--- src/rtl/imm_gen_pkg.sv ---
// imm_gen_pkg: opcode constants and immediate format encoding
// shared by the immediate decoder and the buffered top level.
package imm_gen_pkg;

    localparam logic [6:0] OPC_LOAD   = 7'b0000011;
    localparam logic [6:0] OPC_OP_IMM = 7'b0010011;
    localparam logic [6:0] OPC_AUIPC  = 7'b0010111;
    localparam logic [6:0] OPC_STORE  = 7'b0100011;
    localparam logic [6:0] OPC_OP     = 7'b0110011;
    localparam logic [6:0] OPC_LUI    = 7'b0110111;
    localparam logic [6:0] OPC_BRANCH = 7'b1100011;
    localparam logic [6:0] OPC_JALR   = 7'b1100111;
    localparam logic [6:0] OPC_JAL    = 7'b1101111;
    localparam logic [6:0] OPC_SYSTEM = 7'b1110011;

    typedef enum logic [2:0] {
        FMT_I    = 3'd0,
        FMT_S    = 3'd1,
        FMT_B    = 3'd2,
        FMT_U    = 3'd3,
        FMT_J    = 3'd4,
        FMT_Z    = 3'd5,
        FMT_NONE = 3'd7
    } imm_fmt_e;

endpackage

--- src/rtl/imm_gen_dec.sv ---
// imm_gen_dec: combinational RISC-V immediate decoder.
// Define IMM_GEN_ZICSR_EN to decode SYSTEM as CSR zimm.
module imm_gen_dec
    import imm_gen_pkg::*;
#(
    parameter int XLEN = 32
) (
    input  logic [31:0]     instr,
    output logic [XLEN-1:0] imm,
    output imm_fmt_e        fmt,
    output logic            illegal
);

    logic [6:0]  opc;
    logic [11:0] i_imm;
    logic [11:0] s_imm;
    logic [12:0] b_imm;
    logic [20:0] j_imm;
    logic [31:0] u_imm;
    logic [4:0]  z_imm;

    assign opc   = instr[6:0];
    assign i_imm = instr[31:20];
    assign s_imm = {instr[31:25], instr[11:7]};
    assign b_imm = {instr[31], instr[7], instr[30:25],
                    instr[11:8], 1'b0};
    assign j_imm = {instr[31], instr[19:12], instr[20],
                    instr[30:21], 1'b0};
    assign u_imm = {instr[31:12], 12'b0};
    assign z_imm = instr[19:15];

    // select format by opcode and extend the matching field
    always_comb begin
        imm     = '0;
        fmt     = FMT_NONE;
        illegal = 1'b0;
        unique case (1'b1)
            opc == OPC_LOAD,
            opc == OPC_OP_IMM,
            opc == OPC_JALR: begin
                fmt = FMT_I;
                imm = XLEN'($signed(i_imm));
            end
            opc == OPC_STORE: begin
                fmt = FMT_S;
                imm = XLEN'($signed(s_imm));
            end
            opc == OPC_BRANCH: begin
                fmt = FMT_B;
                imm = XLEN'($signed(b_imm));
            end
            opc == OPC_LUI,
            opc == OPC_AUIPC: begin
                fmt = FMT_U;
                imm = XLEN'($signed(u_imm));
            end
            opc == OPC_JAL: begin
                fmt = FMT_J;
                imm = XLEN'($signed(j_imm));
            end
`ifdef IMM_GEN_ZICSR_EN
            opc == OPC_SYSTEM: begin
                fmt = FMT_Z;
                imm = XLEN'(z_imm);
            end
`else
            opc == OPC_SYSTEM: begin
                illegal = 1'b1;
            end
`endif
            opc == OPC_OP: begin
                fmt = FMT_NONE;
            end
            default: begin
                illegal = 1'b1;
            end
        endcase
    end

endmodule

--- src/rtl/imm_gen_pipe.sv ---
// imm_gen_pipe: decodes immediates and branch targets at accept
// time into a DEPTH-entry FIFO. Optional macro: IMM_GEN_ZICSR_EN.
module imm_gen_pipe
    import imm_gen_pkg::*;
#(
    parameter int XLEN  = 32,
    parameter int DEPTH = 2
) (
    input  logic            clk,
    input  logic            rst_n,
    input  logic            in_valid,
    output logic            in_ready,
    input  logic [31:0]     instr,
    input  logic [XLEN-1:0] pc,
    output logic            out_valid,
    input  logic            out_ready,
    output logic [XLEN-1:0] imm_ext,
    output logic [XLEN-1:0] target,
    output logic [2:0]      imm_fmt,
    output logic            illegal
);

    localparam int PW = (DEPTH > 1) ? $clog2(DEPTH) : 1;
    localparam int CW = $clog2(DEPTH + 1);
    localparam logic [PW-1:0] LAST = PW'(DEPTH - 1);

    logic [PW-1:0]   wr_ptr;
    logic [PW-1:0]   rd_ptr;
    logic [CW-1:0]   count;
    logic [XLEN-1:0] imm_mem [DEPTH];
    logic [XLEN-1:0] tgt_mem [DEPTH];
    imm_fmt_e        fmt_mem [DEPTH];
    logic            ill_mem [DEPTH];

    logic [XLEN-1:0] dec_imm;
    imm_fmt_e        dec_fmt;
    logic            dec_ill;
    logic            push;
    logic            pop;

    imm_gen_dec #(.XLEN(XLEN)) u_dec (
        .instr   (instr),
        .imm     (dec_imm),
        .fmt     (dec_fmt),
        .illegal (dec_ill)
    );

    assign in_ready  = (count < CW'(DEPTH));
    assign out_valid = (count != '0);
    assign push      = in_valid && in_ready;
    assign pop       = out_valid && out_ready;

    assign imm_ext = imm_mem[rd_ptr];
    assign target  = tgt_mem[rd_ptr];
    assign imm_fmt = fmt_mem[rd_ptr];
    assign illegal = ill_mem[rd_ptr];

    // pointer and occupancy bookkeeping
    always_ff @(posedge clk or negedge rst_n) begin
        if (!rst_n) begin
            wr_ptr <= '0;
            rd_ptr <= '0;
            count  <= '0;
        end else begin
            if (push) begin
                wr_ptr <= (wr_ptr == LAST) ? '0 : wr_ptr + PW'(1);
            end
            if (pop) begin
                rd_ptr <= (rd_ptr == LAST) ? '0 : rd_ptr + PW'(1);
            end
            case ({push, pop})
                2'b10:   count <= count + CW'(1);
                2'b01:   count <= count - CW'(1);
                default: count <= count;
            endcase
        end
    end

    // entry storage; cleared on reset so outputs read zero
    always_ff @(posedge clk or negedge rst_n) begin
        if (!rst_n) begin
            for (int k = 0; k < DEPTH; k++) begin
                imm_mem[k] <= '0;
                tgt_mem[k] <= '0;
                fmt_mem[k] <= FMT_I;
                ill_mem[k] <= 1'b0;
            end
        end else if (push) begin
            imm_mem[wr_ptr] <= dec_imm;
            tgt_mem[wr_ptr] <= pc + dec_imm;
            fmt_mem[wr_ptr] <= dec_fmt;
            ill_mem[wr_ptr] <= dec_ill;
        end
    end

endmodule

--- config.mk ---
export PLATFORM = ihp-sg13g2
export DESIGN_NAME = imm_gen_pipe
export DESIGN_NICKNAME = d
export VERILOG_FILES = /design/src/rtl/imm_gen_pkg.sv /design/src/rtl/imm_gen_dec.sv /design/src/rtl/imm_gen_pipe.sv
export SDC_FILE = /design/constraint.sdc
export NUM_CORES = 1
export LEC_CHECK = 0
export ABC_AREA = 1
export BUFFER_PORTS_ARGS = -buffer_cell sg13g2_buf_4
export CORE_MARGIN = 22
export CORE_UTILIZATION = 40
export DETAILED_ROUTE_END_ITERATION = 16
export GPL_ROUTABILITY_DRIVEN = 0
export GPL_TIMING_DRIVEN = 1
export PLACE_DENSITY = 0.63
export RECOVER_POWER = 25
export SLEW_MARGIN = 20
export SYNTH_ARGS = -nofsm -noshare
export SYNTH_HDL_FRONTEND = slang
export SYNTH_HIERARCHICAL = 1
export SYNTH_SLANG_ARGS = --single-unit
--- constraint.sdc ---
create_clock -name clk -period 3.75 [get_ports clk]
set_input_delay 0.375 -clock clk [delete_from_list [all_inputs] [get_ports clk]]
set_output_delay 0.375 -clock clk [all_outputs]
set_load 0.01 [all_outputs]
### Word-level counts from Yosys, hierarchy flattened

Cells that the tools add are included.
W data, S select, Z words.

* add/subtract/negate cells: 5
* magnitude comparators: 4
* equality and inequality tests: 11
* muxes and demuxes: 28
* bitwise operators: 2
* reduce and logical (&&, ||, !) cells: 8

Operator list (count)
* $mux W32: 7
* $pmux W32 S5: 1
* $bwmux W64: 2
* $add A32 B32 Y32: 1
* $demux W32 S1: 1
* $eq A7 B6 Y1 const B: 3
* $eq A7 B7 Y1 const B: 3
* $pmux W3 S5: 1
* $eq A7 B5 Y1 const B: 2
* $mux W3: 4
* $reduce_or A9 Y1: 1
* $eq A7 B2 Y1 const B: 1
* $mux W1: 7
* $bwmux W6: 1
* $ge A2 B2 Y1 const B: 2
* $not A1 Y2: 2
* $pmux W2 S2: 1
* $reduce_bool A2 Y1: 2
* $demux W3 S1: 1
* $logic_and A1 B1 Y1: 3
* $reduce_or A3 Y1: 1
* $add A1 B1 Y1 const B: 2
* $add A2 B1 Y2 const B: 1
* $bwmux W2: 1
* 7 further kinds: 7

* register bits after elaboration: 140
* bits of input ports: 68
* output and inout bits: 70
* logic and storage cells: 69

### Logic depth before layout (Yosys ltp)

Gate-level depths: netlist of the first run.

* word-level depth: 6
* depth in mapped cells: 42
* gate-level depth less buffers: 42

### Modules after synthesis

Netlist of the first run, hierarchy kept.

By module, submodules not included
* imm_gen_pipe: times used 1, cells an instance 844, area each 13354.0 um^2, seq. area each 6858.4 um^2
* imm_gen_dec: times used 1, cells an instance 103, area each 858.2 um^2, seq. area each 0.0 um^2

### Worst setup path after synthesis of the first run

Ideal clock, no wire load.

* kind: input port to flip-flop
* from: in instr[0]
* to: reg tgt_mem[22] (netlist bit)
* setup time: 120 ps
* arrival: 2723 ps
* data required time: 3630 ps
* slack: 907 ps
* cell stages on the path: 32
* path buffers: 0
* cells stage by stage: nand2_2 -> inv_4 -> nand3_1 -> nor2_1 -> inv_1 -> o21ai_1 -> nand2_2 -> inv_2 -> a21oi_2 -> nand2_2 -> nand3_1 -> nand2_2 -> nand3_1 -> a21oi_2 -> o21ai_1 -> nor3_2 -> nand3b_1 -> nand2_2 -> o21ai_1 -> a21oi_2 -> a21oi_2 -> nand2_2 -> nand2_2 -> nand2_2 -> nand2_2 -> inv_2 -> o21ai_1 -> nand4_1 -> nand2_1 -> nand2b_2 -> nand3_1 -> nand2_1

* longest elaborated chain between the ends: 5
* elaborated cells on any way between the ends: 13
* those cells by class: 1 x add/sub; 8 x eq/ne; 2 x mux; 2 x reduce/logical

Ends and longest elaborated chain
* start: declaration: line imm_gen_pipe.sv:13 `input logic [31:0] instr,`
* $eq A7 B7 Y1 (tied with other cells): line imm_gen_dec.sv:40 `opc == OPC_JALR: begin`
* $reduce_or A3 Y1 / $reduce_or A2 Y1 (equally long branches): line imm_gen_dec.sv:37 `unique case (1'b1)`
* $pmux W32 S5 *: line imm_gen_dec.sv:37
* via dec_imm[0]: line imm_gen_pipe.sv:35 `logic [XLEN-1:0] dec_imm;`
* $add A32 B32 Y32 *: line imm_gen_pipe.sv:90 `tgt_mem[wr_ptr] <= pc + dec_imm;`
* $bwmux W64 *: line imm_gen_pipe.sv:90
* end signal: indexed assignment: line imm_gen_pipe.sv:90
* end: declaration: line imm_gen_pipe.sv:31 `logic [XLEN-1:0] tgt_mem [DEPTH];`

Mark *: on every way through the listed nets, which the timed path passes. The rest lies on a longest branch.
A chain may end at the register's enable or synchronous reset.

### Worst setup path in the final report of the first run

* from: in instr[0]
* to: reg tgt_mem[54] (netlist bit)

Same word-level chain as after synthesis.

==> flow_summary.rst, run 1 <==
.. list-table::
   :header-rows: 1

   * - Metric
     - Value
   * - Status
     - complete, but fails checks
   * - Violated checks
     - fanout limit
   * - H-tree Lvls
     - 5
   * - Total instance count after detailed placement
     - 1123
   * - PD cells
     - between 300 and 400 nW/um2
   * - IO buf count
     - ~140
   * - Main area contributors after synthesis
     - sg13g2_dfrbpq_1 (48%), sg13g2_mux2_1 (8.6%), sg13g2_a21oi_1 (8.4%), sg13g2_nor2_1 (8.2%), sg13g2_nand2_1 (5.8%)
   * - First element of the critical path
     - instr[0]
   * - Pins over their fanout limit
     - 1
   * - Root Driver
     - sg13g2_buf_8
   * - Overflow after GRT
     - 0
   * - Worst Max-Slew Pin Slew
     - 0.337 ns
   * - DIE AREA
     - roughly 54000 um2
   * - Number of remaining DRC errors
     - 0
   * - Synth warnings
     - 4
   * - Global-route wire length before repair
     - ~47000 um
   * - # diodes
     - 0
   * - CTS tree
     - done
   * - Number of buffers on the longest clock path
     - 3
   * - Synth Cell Area
     - 14200 um2
   * - Setup_tns
     - 0 ns
   * - Maximum capacitance violations
     - 0
   * - Resized Gates After CTS
     - 0
   * - Final period demand of the worst path
     - 3.06 ns
   * - Critical-path cell with the highest stage delay
     - sg13g2_o21ai_1
   * - Worst slew slack as a fraction of its limit
     - 86.5%
   * - Hold buffer count at CTS
     - 0
   * - Class of the tightest hold or removal check
     - in -> reg
   * - DIE WIDTH
     - approximately 230 um
   * - Clock-pin slew on the worst setup and hold paths
     - 0.03 ns
   * - HPWL after detailed placement
     - between 20000 and 30000 um
   * - Post-DR wirelength/cell
     - 26.0 um
   * - Minimum setup slack in the final design
     - 0.687 ns
   * - WS Path Type
     - in -> reg
   * - Required time worst endpoint
     - 4.00 ns
   * - Final setup violation count
     - 0
   * - Vias in the first global route
     - 6989
   * - Area growth from synthesis to layout
     - 26.8%
   * - Net Count, Synth
     - 1015
   * - Launch instance of the worst register-to-register path
     - count[1]
   * - Share of layout cells above drive strength 1
     - 20.5%
   * - Final non-filler cell total
     - 1184
   * - Register area share after synthesis
     - about half
   * - Die Ht
     - about 230 um
   * - Library cells used by synthesis
     - 29
   * - Routed vias
     - 6635
   * - Most repeated library cell on the critical path
     - sg13g2_nand2_2
   * - Top flip-flop cell by instance count after synthesis
     - sg13g2_dfrbpq_1
   * - Proportion of netlist area held by the largest area contributor
     - 48.3%
   * - Leak
     - 1180 nW
   * - Clock net sink count
     - 140
   * - Number of instances in the synthesized netlist
     - 947
   * - Delay contributed by the slowest stage of the critical path
     - 0.25 ns
   * - Post-synth top area cell
     - sg13g2_dfrbpq_1
   * - Post-route ant nets
     - 0
   * - Worst-skew pair later-pin latency
     - 0.37 ns
   * - Post-route clock skew
     - ~0.0048 ns
   * - Number of CTS-inserted buffers
     - slightly below 50
   * - Initial antenna violation count
     - 0
   * - Tot GR Track Use
     - 7.62%
   * - Number of DRC violations after detailed-routing iteration 0
     - between 200 and 250
   * - Final Routed Wirelength
     - 30800 um
   * - Syn avg cell area
     - 15.0 um2
   * - Worst Reg2Reg Path Length in Cells
     - 9
   * - Unrepaired setup endpoints after global routing
     - false
   * - Count of final max-slew check failures
     - 0
   * - Dpl ws
     - approximately 0.33 ns
   * - Endpoint of the worst-slack reg-to-reg timing path
     - imm_mem[19]
   * - Post-CTS setup-driven buffer insertion count
     - 0
   * - Initial Utilization
     - 40.8%
   * - Endpoint arrival time on the critical path
     - ~3.3 ns
   * - Number of stages on the worst hold path
     - 2
   * - Final net count
     - about 1200
   * - Detailed-router iteration count before antenna repair
     - 4
   * - Routed vias/inst
     - 5.60
   * - Num rows
     - 49
   * - Part of the cycle the worst path needs
     - 81.7%
   * - Kind of start point of the critical path
     - primary input
   * - Cell count along the critical path
     - 33
   * - End point of the critical path
     - tgt_mem[54]
   * - Maximum fanout count along the critical path
     - 5
   * - Setup slack, reg-to-reg
     - 2.02 ns
   * - Number of top-level design ports
     - 138
   * - Synth Register Bits
     - 140
   * - Core Region
     - 34900 um2
   * - Gate family responsible for the most delay along the worst path
     - simple AND/OR/NAND/NOR gates
   * - Top achievable clock speed
     - 327 MHz
   * - Peak supply drop
     - 0.0146 V
   * - Largest net degree at the start of global routing
     - 17
   * - Critical Path End Type
     - flip-flop
   * - CP Buf/Inv Count
     - 5
   * - Hold Fails Final Rpt
     - 0
   * - Number of tap cells added at floorplan
     - 0
-- synth_stat cells, types with 3 or more instances --
master / number
sg13g2_nor2_1: 160
sg13g2_dfrbpq_1: 140
sg13g2_a21oi_1: 131
sg13g2_nand2_1: 114
sg13g2_inv_1: 98
sg13g2_mux2_1: 67
sg13g2_nand2_2: 43
sg13g2_buf_1: 37
sg13g2_o21ai_1: 36
sg13g2_nand2b_1: 22
sg13g2_nand3_1: 20
sg13g2_xnor2_1: 20
sg13g2_xor2_1: 17
sg13g2_nor2b_1: 13
sg13g2_inv_2: 5
sg13g2_a21oi_2: 4
sg13g2_nand4_1: 3
sg13g2_nor3_1: 3
-- worst min-delay path by stage --
stage	from	to
6_report	in_valid	count[1]
5_1_grt	in_valid	count[1]
4_1_cts	in_valid	count[1]
3_5_place_dp	tgt_mem[63]	tgt_mem[63]
3_3_place_gp	wr_ptr	wr_ptr
2_1_floorplan	tgt_mem[54]	tgt_mem[54]
-- cells in the final DEF (no fill, tap or decap) --
cell type          n
sg13g2_a21o_1      1
sg13g2_a21oi_1   131
sg13g2_a21oi_2     4
sg13g2_a22oi_1     1
sg13g2_and2_1      1
sg13g2_buf_1      80
sg13g2_buf_16     16
sg13g2_buf_4     136
sg13g2_buf_8      33
sg13g2_dfrbpq_1  140
sg13g2_inv_1     110
sg13g2_inv_2       5
sg13g2_inv_4       1
sg13g2_mux2_1     67
sg13g2_nand2_1   114
sg13g2_nand2_2    43
sg13g2_nand2b_1   22
sg13g2_nand2b_2    2
sg13g2_nand3_1    20
sg13g2_nand3b_1    1
sg13g2_nand4_1     3
sg13g2_nor2_1    160
sg13g2_nor2_2      2
sg13g2_nor2b_1    13
sg13g2_nor3_1      3
sg13g2_nor3_2      1
sg13g2_o21ai_1    36
sg13g2_or2_1       1
sg13g2_xnor2_1    20
sg13g2_xor2_1     17
-- flip-flops by register name, summed over array words and instances, names as in the netlist --
name,cells
ill_mem,2
imm_mem,64
fmt_mem,6
wr_ptr,1
count,2
rd_ptr,1
tgt_mem,64
-- cell families (layout without fill, tap and decap cells) --
kind of cell / count (synthesis) / in the layout / synth area share (%)
compound gates: 173 / 173 / 11.2
xor+xnor: 37 / 37 / 3.78
buf+inv: 144 / 381 / 6.27
flops: 140 / 140 / 48.3
mux: 67 / 67 / 8.55
simple gates: 386 / 386 / 21.9
-- per-layer routing --
metal,track usage (%),wire [um]
Metal2,18.5,16300
Metal3,12.6,14000
Metal4,0,561
Metal5,0,0
-- power breakdown --
| group | switching [mW] | internal [mW] |
|---|---|---|
| clock | 0.538 | 1.27 |
| combinational | 0.974 | 1.15 |
| sequential | 0.225 | 2.99 |
-- worst register-to-register path, stage delays in order (launching register included) --
cell	delay, ns
sg13g2_dfrbpq_1	0.16
sg13g2_inv_1	0.06
sg13g2_nand2_1	0.14
sg13g2_nor2_1	0.31
sg13g2_buf_1	0.25
sg13g2_buf_1	0.21
sg13g2_buf_1	0.15
sg13g2_buf_1	0.17
sg13g2_nor2_1	0.06
sg13g2_a21oi_1	0.08
-- cell type report --
| type | instances | area (um2) |
|---|---|---|
| Clock buffer | 49 | 1500 |
| Clock inverter | 12 | 65.3 |
| Fill cell | 2005 | 16800 |
| Inverter | 104 | 581 |
| Multi-Input combinational cell | 663 | 6460 |
| Sequential cell | 140 | 6860 |
| Timing Repair Buffer | 216 | 2550 |
-- stage by stage --
stage	util [%]	hold WS (ns)	area, um2	power (mW)
floorplan	-	0.271	14200	4.32
global placement	47.2	0.284	16500	5.36
detailed placement	47.2	0.283	16500	5.40
CTS	51.7	0.181	18000	7.24
global route	51.7	0.175	18000	7.55
finish	51.7	0.212	18000	7.15
Power figures use the tool's default switching activity.
==> run 2: changes to the inputs <==
==> constraint.sdc (replaced) <==
create_clock -name clk -period 2.87 [get_ports clk]
set_input_delay 0.287 -clock clk [delete_from_list [all_inputs] [get_ports clk]]
set_output_delay 0.287 -clock clk [all_outputs]
set_load 0.01 [all_outputs]
==> run 2 against run 1 <==
The flow still finishes with violations (fanout limit). Clock skew is essentially flat. Critical path type unchanged. Combinational power grew 33%. Flip-flop and latch count is the same. Non-clock buffer count grew 80. First-iteration DRC count grew 30%.
==> flow_summary.rst, run 2 (synthesis gave the netlist of run 1 again) <==
.. list-table::
   :header-rows: 1

   * - Metric
     - Value
   * - Number of top-level design ports
     - 138 (unchanged)
   * - Top achievable clock speed
     - 363 MHz
   * - Final net count
     - 1322 (was 1242)
   * - Number of remaining DRC errors
     - 0 (unchanged)
   * - Global-route wire length before repair
     - 48900 um (was 46900 um)
   * - Die Ht
     - 232 um (unchanged)
   * - Class of the tightest hold or removal check
     - in -> reg (unchanged)
   * - Initial Utilization
     - 40.8% (unchanged)
   * - Post-route clock skew
     - 0.00446 ns (was 0.00477 ns)
   * - HPWL after detailed placement
     - 25700 um (was 25300 um)
   * - Number of DRC violations after detailed-routing iteration 0
     - 311 (was 240)
   * - DIE AREA
     - 54100 um2 (unchanged)
   * - Number of buffers on the longest clock path
     - 3 (unchanged)
   * - Most frequent standard cell in the layout excluding fill and tap cells
     - sg13g2_nor2_1 (unchanged)
   * - Kind of start point of the critical path
     - primary input (unchanged)
   * - Clock-pin slew on the worst setup and hold paths
     - 0.02 ns (was 0.03 ns)
   * - Number of CTS-inserted buffers
     - 49 (unchanged)
   * - Post-Layout Inst Area
     - 18700 um2 (was 18000 um2)
   * - Required time worst endpoint
     - 3.12 ns (was 4.00 ns)
   * - Global routing Metal3 resource utilization
     - 13.0% (was 12.6%)
   * - # diodes
     - 0 (unchanged)
   * - Most used routing layer in global routing
     - Metal2 (unchanged)
   * - First element of the critical path
     - instr[1] (was instr[0])
   * - Root Driver
     - sg13g2_buf_8 (unchanged)
   * - Worst-skew pair later-pin latency
     - 0.37 ns (about the same)
   * - Detailed-router iteration count before antenna repair
     - 4 (unchanged)
   * - Largest net degree at the start of global routing
     - 17 (unchanged)
   * - Delay contributed by the slowest stage of the critical path
     - 0.19 ns (was 0.25 ns)
   * - Vias in the first global route
     - 7456 (was 6989)
   * - PD cells
     - 500 nW/um2 (was 397 nW/um2)
   * - Registers with the most flip-flops
     - imm_mem x64, tgt_mem x64, fmt_mem x6 (unchanged)
   * - Maximum capacitance violations
     - 0 (unchanged)
   * - Count of final max-slew check failures
     - 0 (unchanged)
   * - Routed vias
     - 6999 (was 6635)
   * - Final period demand of the worst path
     - around 2.8 ns
   * - Final Routed Wirelength
     - 31900 um (was 30800 um)
   * - Peak supply drop
     - 0.00742 V (was 0.0146 V)
   * - Highest-count cells in the layout ignoring fill and taps
     - sg13g2_nor2_1 (158), sg13g2_buf_1 (154), sg13g2_dfrbpq_1 (140) (was sg13g2_nor2_1 (160), sg13g2_dfrbpq_1 (140), sg13g2_buf_4 (136))
   * - Leak
     - 1140 nW (was 1180 nW)
   * - Clock net sink count
     - 140 (unchanged)
   * - Launch instance of the worst register-to-register path
     - count[1] (unchanged)
   * - Hold Fails Final Rpt
     - 0 (unchanged)
   * - Critical Path End Type
     - flip-flop (unchanged)
   * - Total instance count after detailed placement
     - 1190 (was 1123)
   * - Post-DR wirelength/cell
     - 25.2 um (was 26.0 um)
   * - Maximum fanout count along the critical path
     - 4 (was 5)
   * - Worst Max-Slew Pin Slew
     - 0.389 ns (was 0.337 ns)
   * - CP Buf/Inv Count
     - 5 (unchanged)
   * - Source of the worst hold timing path
     - in_valid (unchanged)
   * - Dpl cell area
     - 17000 um2 (was 16500 um2)
   * - CTS tree
     - done (unchanged)
   * - Area growth from synthesis to layout
     - 31.9% (was 26.8%)
   * - Pins over their fanout limit
     - 1 (unchanged)
   * - Part of the cycle the worst path needs
     - 96.0%
   * - DIE WIDTH
     - 232 um (unchanged)
   * - Final total power
     - 9.38 mW (was 7.15 mW)
   * - Overflow after GRT
     - 0 (unchanged)
   * - Tot GR Track Use
     - 7.90% (was 7.62%)
   * - Metal2 routing resource usage after global routing
     - 19.1% (was 18.5%)
   * - Filler Cells Inserted
     - 1993 (was 2005)
   * - Post-route ant nets
     - 0 (unchanged)
   * - Status
     - complete, but fails checks (unchanged)
   * - Initial antenna violation count
     - 0 (unchanged)
   * - Number of tap cells added at floorplan
     - 0 (unchanged)
   * - Critical-path cell with the highest stage delay
     - sg13g2_o21ai_1 (unchanged)
   * - GR Util Metal4
     - 0.170% (was 0%)
   * - Routed vias/inst
     - 5.54 (was 5.60)
   * - Share of layout cells above drive strength 1
     - 21.0% (was 20.5%)
   * - Worst slew slack as a fraction of its limit
     - 84.5% (was 86.5%)
   * - Num rows
     - 49 (unchanged)
   * - WS Path Type
     - in -> reg (unchanged)
   * - IO buf count
     - 137 (unchanged)
   * - Core Region
     - 34900 um2 (unchanged)
   * - Violated checks
     - fanout limit (unchanged)
   * - Endpoint arrival time on the critical path
     - 3.01 ns (was 3.31 ns)
   * - Gate family responsible for the most delay along the worst path
     - simple AND/OR/NAND/NOR gates (unchanged)
   * - Most repeated library cell on the critical path
     - sg13g2_nand2_2 (unchanged)
   * - H-tree Lvls
     - 5 (unchanged)
   * - Final non-filler cell total
     - 1264 (was 1184)
   * - Final setup violation count
     - 0 (unchanged)
   * - Unrepaired setup endpoints after global routing
     - true (was false)
run 2: what timing repair did:
item	4_1_cts	5_1_grt
endpoints found under the setup margin	0	20
hold buffers	0	0
setup buffers	0	13
resized for setup	0	23
run 2: area by class of cell:
cell class / instances / area [um2] / area share, %
repair buffers: 296 / 3200 / 17.1
clock inverters: 12 / 65.3 / 0.349
inverters: 104 / 586 / 3.13
flip-flops and latches: 140 / 6860 / 36.6
clock buffers: 49 / 1500 / 8.03
multi-input cells: 663 / 6520 / 34.8
run 2: routing by layer:
layer / routed length (um) / share of wire (%)
Metal2: 16500 / 52
Metal4: 1040 / 3.3
Metal5: 0 / 0
Metal3: 14300 / 45
run 2: report_power, final:
group | switching (mW) | internal (mW)
clock | 0.708 | 1.66
sequential | 0.288 | 3.91
combinational | 1.29 | 1.52
run 2: per-stage QoR:
stage / worst slack (ns) / hold slack (ns) / TNS, ns / utilization [%]
final: 0.116 / 0.107 / 0 / 53.8
after global routing: -0.119 / 0.0720 / -1.23 / 53.8
after CTS: 0.106 / 0.0675 / 0 / 53.2
after detailed placement: -0.287 / 0.287 / -4.55 / 48.7
after global placement: -0.197 / 0.284 / -2.77 / 48.7
after floorplan: 0.115 / 0.271 / 0 / -
run 2: worst reg2reg max path, stage by stage (launching register included):
cell             delay [ns]
sg13g2_dfrbpq_1        0.16
sg13g2_inv_1           0.06
sg13g2_nand2_1         0.14
sg13g2_nor2_1          0.35
sg13g2_buf_1           0.25
sg13g2_buf_1           0.22
sg13g2_buf_1           0.19
sg13g2_nor2_1          0.06
sg13g2_a21oi_1         0.07
run 2: path summary, 6_finish.rpt:
check / slack (ns) / end / cells after the start
min in group asynchronous: 0.26 / count[1] / 1
setup / recovery: 0.12 / tgt_mem[30] / 42
setup reg to reg: 1.22 / imm_mem[50] / 8
hold reg to reg: 0.29 / tgt_mem[54] / 2
max in group asynchronous: 1.80 / imm_mem[47] / 4
hold / removal: 0.11 / count[1] / 2
==> run 3: changes to the inputs <==
--- a/config.mk
+++ b/config.mk
@@ -12,7 +12,7 @@
 export DETAILED_ROUTE_END_ITERATION = 16
 export GPL_ROUTABILITY_DRIVEN = 0
 export GPL_TIMING_DRIVEN = 1
-export PLACE_DENSITY = 0.63
+export PLACE_DENSITY = 0.58
 export RECOVER_POWER = 25
 export SLEW_MARGIN = 20
 export SYNTH_ARGS = -nofsm -noshare
==> run 3 against run 2 <==
The flow finishes with violations (fanout limit, setup timing). Hold slack improved by 0.0047 ns. Power barely moved. Critical endpoint is now tgt_mem[3]. Combinational power barely moved. First-iteration DRC count fell by 11%. Routed wire length rose by 3.5%. Flip-flop and latch count did not move. Worst setup slack got worse by 0.21 ns. Critical path depth fell by 6.
==> flow_summary.rst, run 3 (synthesis gave the netlist of run 1 again) <==
.. list-table::
   :header-rows: 1

   * - Metric
     - Value
   * - Most frequent standard cell in the layout excluding fill and tap cells
     - sg13g2_buf_1 (was sg13g2_nor2_1)
   * - Final setup violation count
     - 4 (was 0)
   * - Status
     - complete, but fails checks (unchanged)
   * - PD cells
     - 491 nW/um2 (was 500 nW/um2)
   * - # diodes
     - 0 (unchanged)
   * - HPWL after detailed placement
     - 25600 um (was 25700 um)
   * - Initial Utilization
     - 40.8% (unchanged)
   * - Most used routing layer in global routing
     - Metal2 (unchanged)
   * - Most repeated library cell on the critical path
     - sg13g2_buf_1 (was sg13g2_nand2_2)
   * - Number of tap cells added at floorplan
     - 0 (unchanged)
   * - Total instance count after detailed placement
     - 1187 (was 1190)
   * - Worst slew slack as a fraction of its limit
     - 87.6% (was 84.5%)
   * - Highest-count cells in the layout ignoring fill and taps
     - sg13g2_buf_1 (202), sg13g2_nor2_1 (157), sg13g2_dfrbpq_1 (140) (was sg13g2_nor2_1 (158), sg13g2_buf_1 (154), sg13g2_dfrbpq_1 (140))
   * - Maximum capacitance violations
     - 0 (unchanged)
   * - Leak
     - 1120 nW (was 1140 nW)
   * - Num rows
     - 49 (unchanged)
   * - Post-route clock skew
     - 0.00451 ns (was 0.00446 ns)
   * - DIE WIDTH
     - 232 um (unchanged)
   * - Tot GR Track Use
     - 7.78% (was 7.90%)
   * - Dpl ws
     - -0.218 ns (was -0.287 ns)
   * - Largest net degree at the start of global routing
     - 17 (unchanged)
   * - Registers with the most flip-flops
     - imm_mem x64, tgt_mem x64, fmt_mem x6 (unchanged)
   * - Detailed-router iteration count before antenna repair
     - 5 (was 4)
   * - Delay contributed by the slowest stage of the critical path
     - 0.22 ns (was 0.19 ns)
   * - Hold buffer count at CTS
     - 0 (unchanged)
   * - Post-route ant nets
     - 0 (unchanged)
   * - Core Region
     - 34900 um2 (unchanged)
   * - Final net count
     - 1371 (was 1322)
   * - Critical Path End Type
     - flip-flop (unchanged)
   * - DIE AREA
     - 54100 um2 (unchanged)
   * - Share of layout cells above drive strength 1
     - 20.5% (was 21.0%)
   * - H-tree Lvls
     - 5 (unchanged)
   * - Root Driver
     - sg13g2_buf_8 (unchanged)
   * - Number of DRC violations after detailed-routing iteration 0
     - 278 (was 311)
   * - Post-Layout Inst Area
     - 19100 um2 (was 18700 um2)
   * - Final period demand of the worst path
     - 2.97 ns (was 2.75 ns)
   * - Worst-skew pair later-pin latency
     - 0.37 ns (about the same)
   * - Clock-pin slew on the worst setup and hold paths
     - 0.02 ns (about the same)
   * - Critical-path cell with the highest stage delay
     - sg13g2_o21ai_1 (unchanged)
   * - Peak supply drop
     - 0.0108 V (was 0.00742 V)
   * - Initial antenna violation count
     - 0 (unchanged)
   * - Class of the tightest hold or removal check
     - in -> reg (unchanged)
   * - Global routing Metal3 resource utilization
     - 13.1% (was 13.0%)
   * - Number of top-level design ports
     - 138 (unchanged)
   * - Kind of start point of the critical path
     - primary input (unchanged)
   * - Routed vias/inst
     - 5.49 (was 5.54)
   * - Area growth from synthesis to layout
     - 34.3% (was 31.9%)
   * - Die Ht
     - 232 um (unchanged)
   * - Dpl cell area
     - 16900 um2 (was 17000 um2)
   * - Global-route wire length before repair
     - 48100 um (was 48900 um)
   * - Hold Fails Final Rpt
     - 0 (unchanged)
   * - Endpoint arrival time on the critical path
     - 3.22 ns (was 3.01 ns)
   * - Count of final max-slew check failures
     - 0 (unchanged)
   * - Maximum fanout count along the critical path
     - 4 (unchanged)
   * - Post-DR wirelength/cell
     - 25.1 um (was 25.2 um)
   * - Metal2 routing resource usage after global routing
     - 18.4% (was 19.1%)
   * - IO buf count
     - 137 (unchanged)
   * - Top achievable clock speed
     - 337 MHz (was 363 MHz)
   * - WS Path Type
     - in -> reg (unchanged)
   * - Violated checks
     - fanout limit, setup timing (was fanout limit)
   * - Number of remaining DRC errors
     - 0 (unchanged)
   * - Unrepaired setup endpoints after global routing
     - true (unchanged)
   * - Setup_tns
     - -0.302 ns (was 0 ns)
   * - Clock net sink count
     - 140 (unchanged)
   * - Final non-filler cell total
     - 1313 (was 1264)
   * - Final Routed Wirelength
     - 33000 um (was 31900 um)
   * - Routed vias
     - 7205 (was 6999)
   * - Overflow after GRT
     - 0 (unchanged)
   * - Vias in the first global route
     - 7283 (was 7456)
   * - Part of the cycle the worst path needs
     - 103% (was 96.0%)
   * - GR Util Metal4
     - 0.235% (was 0.170%)
   * - Worst Max-Slew Pin Slew
     - 0.310 ns (was 0.389 ns)
   * - Number of CTS-inserted buffers
     - 49 (unchanged)
   * - Pins over their fanout limit
     - 1 (unchanged)
   * - CTS tree
     - done (unchanged)
   * - Required time worst endpoint
     - 3.12 ns (about the same)
   * - Number of buffers on the longest clock path
     - 3 (unchanged)
   * - Minimum setup slack in the final design
     - -0.0978 ns (was 0.116 ns)
   * - Final total power
     - 9.38 mW (about the same)
==> run 3: cell types whose count changed in the layout (fill, tap and decap cells not counted), sizes merged <==
cell / previous run / this run
buf: 345 / 394
==> run 3: final timing paths <==
check	startpoint	end	slack, ns	cells past startpoint
max	instr[6]	tgt_mem[3]	-0.1	36
min	in_valid	count[1]	0.11	2
max reg2reg	count[1]	tgt_mem[23]	1.24	7
min reg2reg	tgt_mem[31]	tgt_mem[31]	0.29	2
max in group asynchronous	rst_n	tgt_mem[10]	1.81	4
min in group asynchronous	rst_n	count[1]	0.33	1
==> run 3: repair_timing <==
| action | 4_1_cts | 5_1_grt |
|---|---|---|
| setup buffers | 0 | 67 |
| gates resized for setup | 0 | 27 |
| setup endpoints to repair | 0 | 17 |
| endpoints found under the hold margin | 0 | 0 |
==> run 3: area by class of cell <==
cell class                      count  area (um2)
Clock inverter                     12        65.3
Timing Repair Buffer              345        3540
Inverter                          104         597
Sequential cell                   140        6860
Clock buffer                       49        1500
Multi-Input combinational cell    663        6530
Fill cell                        1961       15800
==> run 3: report_power, final <==
group	internal (mW)	switching (mW)
combinational	1.52	1.28
clock	1.66	0.723
sequential	3.91	0.288
total	7.09	2.29
==> run 3: critical path: cells and delay by family <==
kind / cells / cell delay [ns]
xor gates and xnor gates: 1 / 0.12
buffers and inverters: 26 / 1.80
AOI/OAI and AO/OA: 1 / 0.22
muxes: 1 / 0.13
and+or+nand+nor: 7 / 0.67
==> run 3: through the flow <==
step	utilization [%]	hold slack [ns]
4_1_cts	53.1	0.0850
6_report	54.8	0.112
2_1_floorplan	-	0.271
3_5_place_dp	48.6	0.288
3_3_place_gp	48.6	0.282
5_1_grt	54.8	0.0762
==> run 3: per-layer routing <==
layer / wire (um) / part of all wire [%]
Metal2: 17200 / 52
Metal3: 14800 / 45
Metal4: 1010 / 3.1
Metal5: 0 / 0
